===== src/rtl/mbisr_repair_mem_if.sv =====
// BIST-to-memory bus: access port, fail reporting, repair control and fault injector.
// The master side is the BIST controller; the slave side is the repairable memory.
interface mbisr_repair_mem_if #(
    parameter int ADDR_W     = 8,
    parameter int DATA_W     = 8,
    parameter int NUM_SPARES = 4
);
    localparam int IDX_W = (DATA_W > 1) ? $clog2(DATA_W) : 1;
    localparam int CNT_W = $clog2(NUM_SPARES + 1);

    logic              mem_we;
    logic [ADDR_W-1:0] mem_addr;
    logic [DATA_W-1:0] mem_wdata;
    logic [DATA_W-1:0] mem_rdata;
    logic              fail_valid;
    logic [ADDR_W-1:0] fail_addr;
    logic              bist_done;
    logic              repair_en;
    logic              inj_load;
    logic [ADDR_W-1:0] inj_addr;
    logic [IDX_W-1:0]  inj_bit;
    logic              inj_val;
    logic [CNT_W-1:0]  spares_used;
    logic              repair_fail;
    logic              repair_ok;

    modport master (
        output mem_we, mem_addr, mem_wdata, fail_valid, fail_addr, bist_done,
               repair_en, inj_load, inj_addr, inj_bit, inj_val,
        input  mem_rdata, spares_used, repair_fail, repair_ok
    );

    modport slave (
        input  mem_we, mem_addr, mem_wdata, fail_valid, fail_addr, bist_done,
               repair_en, inj_load, inj_addr, inj_bit, inj_val,
        output mem_rdata, spares_used, repair_fail, repair_ok
    );
endinterface


===== src/rtl/mbisr_repair_mem.sv =====
// Repairable memory for MBIST/BISR: main array, spare words behind a repair CAM,
// and a single stuck-at fault injector on the main-array read path.
module mbisr_repair_mem #(
    parameter int ADDR_W     = 8,
    parameter int DATA_W     = 8,
    parameter int NUM_SPARES = 4
) (
    input logic                  clk,
    input logic                  rst,
    mbisr_repair_mem_if.slave    bus
);
    localparam int IDX_W  = (DATA_W > 1) ? $clog2(DATA_W) : 1;
    localparam int CNT_W  = $clog2(NUM_SPARES + 1);
    localparam int SIDX_W = (NUM_SPARES > 1) ? $clog2(NUM_SPARES) : 1;
    localparam logic [CNT_W-1:0] MAX_CNT = CNT_W'(NUM_SPARES);

    logic [DATA_W-1:0] main_mem  [2**ADDR_W];
    logic [DATA_W-1:0] spare_mem [NUM_SPARES];
    logic [ADDR_W-1:0] tag_mem   [NUM_SPARES];
    logic [NUM_SPARES-1:0] cam_vld;

    logic [CNT_W-1:0]  spares_cnt;
    logic              repair_fail_q;
    logic              repair_ok_q;

    logic              fault_active;
    logic [ADDR_W-1:0] fault_addr;
    logic [IDX_W-1:0]  fault_bit;
    logic              fault_val;

    logic              hit_raw;
    logic              hit;
    logic [SIDX_W-1:0] hit_idx;
    logic              fail_tagged;
    logic              alloc;
    logic              alloc_same_wr;
    logic [SIDX_W-1:0] alloc_idx;
    logic [DATA_W-1:0] main_rd;

    // CAM lookups for the access address and the reported failing address
    always_comb begin
        hit_raw     = 1'b0;
        hit_idx     = '0;
        fail_tagged = 1'b0;
        for (int k = 0; k < NUM_SPARES; k++) begin
            if (cam_vld[k] && tag_mem[k] == bus.mem_addr) begin
                hit_raw = 1'b1;
                hit_idx = SIDX_W'(k);
            end
            if (cam_vld[k] && tag_mem[k] == bus.fail_addr) begin
                fail_tagged = 1'b1;
            end
        end
    end

    assign hit           = bus.repair_en && hit_raw;
    assign alloc         = bus.fail_valid && bus.repair_en && !fail_tagged && (spares_cnt < MAX_CNT);
    assign alloc_same_wr = alloc && bus.mem_we && (bus.mem_addr == bus.fail_addr);
    assign alloc_idx     = SIDX_W'(spares_cnt);

    // Fault forcing only ever touches the main-array read path, never stored data
    always_comb begin
        main_rd = main_mem[bus.mem_addr];
        if (fault_active && bus.mem_addr == fault_addr) begin
            main_rd[fault_bit] = fault_val;
        end
    end

    assign bus.mem_rdata   = hit ? spare_mem[hit_idx] : main_rd;
    assign bus.spares_used = spares_cnt;
    assign bus.repair_fail = repair_fail_q;
    assign bus.repair_ok   = repair_ok_q;

    // Data storage: arrays, tags and fault config carry no reset
    always_ff @(posedge clk) begin
        if (bus.mem_we) begin
            if (hit) begin
                spare_mem[hit_idx] <= bus.mem_wdata;
            end else if (!alloc_same_wr) begin
                main_mem[bus.mem_addr] <= bus.mem_wdata;
            end
        end
        if (alloc) begin
            tag_mem[alloc_idx]   <= bus.fail_addr;
            spare_mem[alloc_idx] <= alloc_same_wr ? bus.mem_wdata : '0;
        end
        if (bus.inj_load) begin
            fault_addr <= bus.inj_addr;
            fault_bit  <= bus.inj_bit;
            fault_val  <= bus.inj_val;
        end
    end

    // Control state: repair table occupancy, status flags, injector enable
    always_ff @(posedge clk) begin
        if (rst) begin
            spares_cnt    <= '0;
            repair_fail_q <= 1'b0;
            repair_ok_q   <= 1'b0;
            cam_vld       <= '0;
            fault_active  <= 1'b0;
        end else begin
            if (bus.inj_load) begin
                fault_active <= 1'b1;
            end
            if (alloc) begin
                cam_vld[alloc_idx] <= 1'b1;
                spares_cnt         <= spares_cnt + CNT_W'(1);
            end else if (bus.fail_valid && bus.repair_en && !fail_tagged) begin
                repair_fail_q <= 1'b1;
            end
            repair_ok_q <= bus.bist_done && !repair_fail_q;
        end
    end
endmodule


===== src/flat_wrapper.sv =====
// flat-port wrapper written by rule: the top's interface ports become plain ports
module mbisr_repair_mem_flat 
#(
    parameter int ADDR_W     = 8,
    parameter int DATA_W     = 8,
    parameter int NUM_SPARES = 4
)
  (clk, rst, bus_mem_we, bus_mem_addr, bus_mem_wdata, bus_fail_valid, bus_fail_addr, bus_bist_done, bus_repair_en, bus_inj_load, bus_inj_addr, bus_inj_bit, bus_inj_val, bus_mem_rdata, bus_spares_used, bus_repair_fail, bus_repair_ok);
  mbisr_repair_mem_if #(.ADDR_W(ADDR_W), .DATA_W(DATA_W), .NUM_SPARES(NUM_SPARES)) bus_i ();
  input logic clk;
  input logic rst;
  input wire logic [$bits(bus_i.mem_we)-1:0] bus_mem_we;
  input wire logic [$bits(bus_i.mem_addr)-1:0] bus_mem_addr;
  input wire logic [$bits(bus_i.mem_wdata)-1:0] bus_mem_wdata;
  input wire logic [$bits(bus_i.fail_valid)-1:0] bus_fail_valid;
  input wire logic [$bits(bus_i.fail_addr)-1:0] bus_fail_addr;
  input wire logic [$bits(bus_i.bist_done)-1:0] bus_bist_done;
  input wire logic [$bits(bus_i.repair_en)-1:0] bus_repair_en;
  input wire logic [$bits(bus_i.inj_load)-1:0] bus_inj_load;
  input wire logic [$bits(bus_i.inj_addr)-1:0] bus_inj_addr;
  input wire logic [$bits(bus_i.inj_bit)-1:0] bus_inj_bit;
  input wire logic [$bits(bus_i.inj_val)-1:0] bus_inj_val;
  output wire logic [$bits(bus_i.mem_rdata)-1:0] bus_mem_rdata;
  output wire logic [$bits(bus_i.spares_used)-1:0] bus_spares_used;
  output wire logic [$bits(bus_i.repair_fail)-1:0] bus_repair_fail;
  output wire logic [$bits(bus_i.repair_ok)-1:0] bus_repair_ok;
  assign bus_i.mem_we = bus_mem_we;
  assign bus_i.mem_addr = bus_mem_addr;
  assign bus_i.mem_wdata = bus_mem_wdata;
  assign bus_i.fail_valid = bus_fail_valid;
  assign bus_i.fail_addr = bus_fail_addr;
  assign bus_i.bist_done = bus_bist_done;
  assign bus_i.repair_en = bus_repair_en;
  assign bus_i.inj_load = bus_inj_load;
  assign bus_i.inj_addr = bus_inj_addr;
  assign bus_i.inj_bit = bus_inj_bit;
  assign bus_i.inj_val = bus_inj_val;
  assign bus_mem_rdata = bus_i.mem_rdata;
  assign bus_spares_used = bus_i.spares_used;
  assign bus_repair_fail = bus_i.repair_fail;
  assign bus_repair_ok = bus_i.repair_ok;
  mbisr_repair_mem #(.ADDR_W(ADDR_W), .DATA_W(DATA_W), .NUM_SPARES(NUM_SPARES)) u_core (.clk(clk), .rst(rst), .bus(bus_i));
endmodule

===== config.mk =====
export PLATFORM = asap7
export DESIGN_NAME = mbisr_repair_mem_flat
export DESIGN_NICKNAME = d
export VERILOG_FILES = /design/src/rtl/mbisr_repair_mem_if.sv /design/src/rtl/mbisr_repair_mem.sv /design/src/flat_wrapper.sv
export SDC_FILE = /design/constraint.sdc
export NUM_CORES = 2
export LEC_CHECK = 0
export ABC_CLOCK_PERIOD_IN_PS = 1947
export BUFFER_PORTS_ARGS = -buffer_cell BUFx2_ASAP7_75t_R
export CAP_MARGIN = 20
export CELL_PAD_IN_SITES_DETAIL_PLACEMENT = 0
export CELL_PAD_IN_SITES_GLOBAL_PLACEMENT = 1
export CORE_UTILIZATION = 28
export CORNER = WC
export CTS_CLUSTER_DIAMETER = 40
export DETAILED_ROUTE_END_ITERATION = 6
export PLACE_DENSITY = 0.49
export SETUP_SLACK_MARGIN = 20.0
export SYNTH_ARGS = -nofsm -noshare
export SYNTH_HDL_FRONTEND = slang
export SYNTH_SLANG_ARGS = --single-unit

===== constraint.sdc =====
# times in ps, capacitances in fF
create_clock -name clk -period 1947 [get_ports clk]
set_input_delay 389.4 -clock clk [delete_from_list [all_inputs] [get_ports clk]]
set_output_delay 389.4 -clock clk [all_outputs]
set_load 5 [all_outputs]

==> results.md <==
* First-pass GRT wire length at around 60000 um
* CTS Hold Bufs at 0
* Worst Skew at between 15 and 20 ps
* Clock latency at the later pin of the worst-skew pair at roughly 170 ps
* Top cell type's share of synthesized area at 41.2%
* # rows at 271
* YS warnings at 1
* CTS buffer count at 142
* Post-synthesis net count at 11800
* Core area at 0.00537 sq mm
* Via density at roughly 8.6
* Slew Limit Fails at 0
* Post-route insts no fill at 11800
* Main combinational cell family by area after synthesis: compound AO/OA/AOI/OAI gates
* Worst Path Arrival at 1315 ps
* Setup violators final at 0
* Req. time, crit path at 1558 ps
* Layout cell share with drive strength beyond 1 at 34.8%
* Gr usage total at 8.92%
* Violation count after the first detailed-route iteration at about 2300
* Tcrit/Tclk final at 87.6%
* Post-Route WL at ~44000 um
* Max-cap violation count at 0
* Placed Cells at 11600
* Compound-Gate Fraction of Synth Area at between 20% and 30%
* Crit path time final at 1705 ps
* Most frequent cell after synthesis: NAND2x1
* Seq cells post-synth at about 2100
* Sequential share of the synthesized area at 41.2%
* Reg2reg start: u_core.tag_mem[1][0]$_DFFE_PP_
* Gr ovfl total at 0
* RSZ-0062 raised after global routing: false
* # fillers at 23300
* Power Density at 1680 mW/mm^2
* Reg2reg setup slack at about 960 ps
* Clk slew on worst S/H paths at 20 ps
* Worst slew margin at approximately 4.4%
* Most frequent CP cell: OR4x1
* Simple-Gate Fraction of Synth Area at 22.2%
* TritonCTS clock tree: built
* Hold path startpoint: u_core.spare_mem[1][6]$_DFFE_PP_
* R2R depth at 8
* Status: complete, no violations
* CTS max path bufs at 4
* Initial DRT Pass Iterations at 4
* Vias in the first global route at 86500
* Syn Area/Cell at 0.129 sq um
* Initial Utilization at 28.1%
* Crit path max-delay family: buffers and inverters
* Port bufs at 55
* Final instance area at 0.00152 sq mm
* N_diodes at 0
* Yosys top cell by area: DFFHQNx1
* Hold Vio Cnt, Final at 0
* Max stage delay on crit path at 116 ps
* Post-CTS Setup Inserts at 0
* Area occupied by multi-input gates at between 700 and 800 sq um
* Die Y at 75.4 um
* CTS resizes at 0
* WL/cell at ~3.7 um
* Max Clk Rate at slightly below 600 MHz
* Adder-cell share of the synthesized area at 0%
* P&R area growth vs syn at 0.762%
* Hpwl dp at 28200 um
* Post-Syn Instances at 11700
* FF-to-FF End: u_core.main_mem[8][6]$_DFFE_PP_
* Largest net degree at the start of global routing at 84
* CTS Sinks at 2134
* Crit path launch type: input pin
* H-tree depth at 4
* Post-DRT Antenna Nets at 0
* DRC viols at 0
* Hold Crit Class: reg -> reg
* Nets at ~11000
* Total negative setup slack at 0 ps
* Pleak at 19200 nW
* I/O Pins at 56
* Top_reg_cell synth: DFFHQNx1
* Root buffer cell: BUFx16f
* XOR/XNOR Fraction of Synth Area at 0.878%
* Horiz. Die Dim at 75.4 um
* Post-Syn Area at 0.00151 sq mm
* Critical path endpoint category: output pin
* Critical-path top delay cell: BUFx5
* Crit path max fanout at 63
* Die ar. at 0.00569 sq mm
* Placed instance area at 0.00144 sq mm
* FFs w/ async S/R, synth at 0%
* Hold EP: u_core.spare_mem[1][6]$_DFFE_PP_
* Hold depth at 1
* Sequential cell area at 622 sq um
* Fin Hold WS at 78.5 ps
* Critical path type: in -> out
* Area contributors post-synth: DFFHQNx1, NAND2x1, OA21x2, OA211x2, BUFx2
* Max VDD drop at 0.000813 V
* Worst slew pin tran at around 310 ps
* CP cell instances: BUFx8 > BUFx5 > BUFx3 > OA211x2 > OA33x2 > AND4x1 > OR4x1 > OR4x1 > OR5x1 > AO32x1 > BUFx2
* Synth unique cells at 37
* DR vias at around 100k
* Most instantiated cells after synthesis: NAND2x1, DFFHQNx1, OA21x2
* Worst Path Buf+Inv at 4
* Placer congestion estimate at 0.568
layer usage:
metal	vias up	routed length, um	GRT usage [%]	share of wire [%]
M5	2	633	1.02	1.4
M6	0	0	0	0
M1	37300	-	-	-
M3	4509	21300	18.3	48
M2	59600	19300	22.0	44
M4	353	2960	1.84	6.7
M7	-	0	0	0
report_power, final:
group / switching (W) / internal, W / leakage (nW) / total, W
sequential: 0.0000461 / 0.00112 / 7030 / 0.00117
combinational: 0.000140 / 0.000151 / 10500 / 0.000302
clock: 0.000399 / 0.000679 / 1710 / 0.00108
total: 0.000586 / 0.00195 / 19200 / 0.00255
through the flow:
| stage | util [%] | total power, W | worst slack, ps |
|---|---|---|---|
| 3_5_place_dp | 26.9 | 0.00151 | 289 |
| 5_1_grt | 28.3 | 0.00262 | 222 |
| 4_1_cts | 28.3 | 0.00257 | 288 |
| 3_3_place_gp | 26.9 | 0.00151 | 292 |
| 6_report | 28.3 | 0.00255 | 242 |
| 2_1_floorplan | - | 0.00146 | 597 |
cell usage in the layout, fill, tap and decap left out, types with 8 or more instances in the layout:
master	instances
NAND2x1	3008
DFFHQNx1	2134
OA21x2	1949
INVx1	959
OA211x2	940
OR3x1	322
AO21x1	258
OA33x2	201
NOR2x1	201
BUFx2	173
BUFx24	139
OR4x1	51
BUFx5	51
OR2x2	50
AND4x1	50
OAI21x1	49
AND3x1	47
AND2x2	43
XNOR2x2	40
BUFx3	34
BUFx4f	32
AO33x2	31
XOR2x2	23
BUFx6f	23
INVx3	21
AO32x1	18
XNOR2x1	18
BUFx10	18
BUFx16f	17
AO221x1	13
AND5x1	11
AO222x2	11
BUFx8	10
AO22x1	9
INVx2	8
flip-flops by register name (all words and copies together), names as in the netlist:
name and count:
u_core.bus.repair_ok 1, u_core.bus.repair_fail 1, u_core.spare_mem 32, u_core.cam_vld 4, u_core.fault_active 1, u_core.main_mem 2048, u_core.fault_bit 3, u_core.fault_addr 8
u_core.fault_val 1, u_core.tag_mem 32, u_core.bus.spares_used 3
cells by family after synthesis:
group,after synthesis
and+or+nand+nor,3798
xor gates and xnor gates,81
DFF,2134
AOI/OAI and AO/OA,3495
buffers and inverters,2228
layout make-up:
cell class                      instances  area share, %
Tap cell                              815           1.56
Clock buffer                          224           4.93
Inverter                              969           2.80
Clock inverter                         33          0.276
Timing Repair Buffer                  273           1.66
Sequential cell                      2134           40.9
Multi-Input combinational cell       7374           47.9
how the worst max path moves through the flow:
stage | startpoint | endpoint | cells past startpoint
after floorplan | bus_mem_addr[1] | bus_mem_rdata[2] | 13
after global placement | bus_mem_addr[1] | bus_mem_rdata[3] | 11
after detailed placement | bus_mem_addr[1] | bus_mem_rdata[3] | 11
after CTS | bus_mem_addr[1] | bus_mem_rdata[3] | 11
after global routing | bus_mem_addr[1] | bus_mem_rdata[3] | 11
final | bus_mem_addr[1] | bus_mem_rdata[3] | 11
No activity file was read; power rests on OpenSTA's default activity.
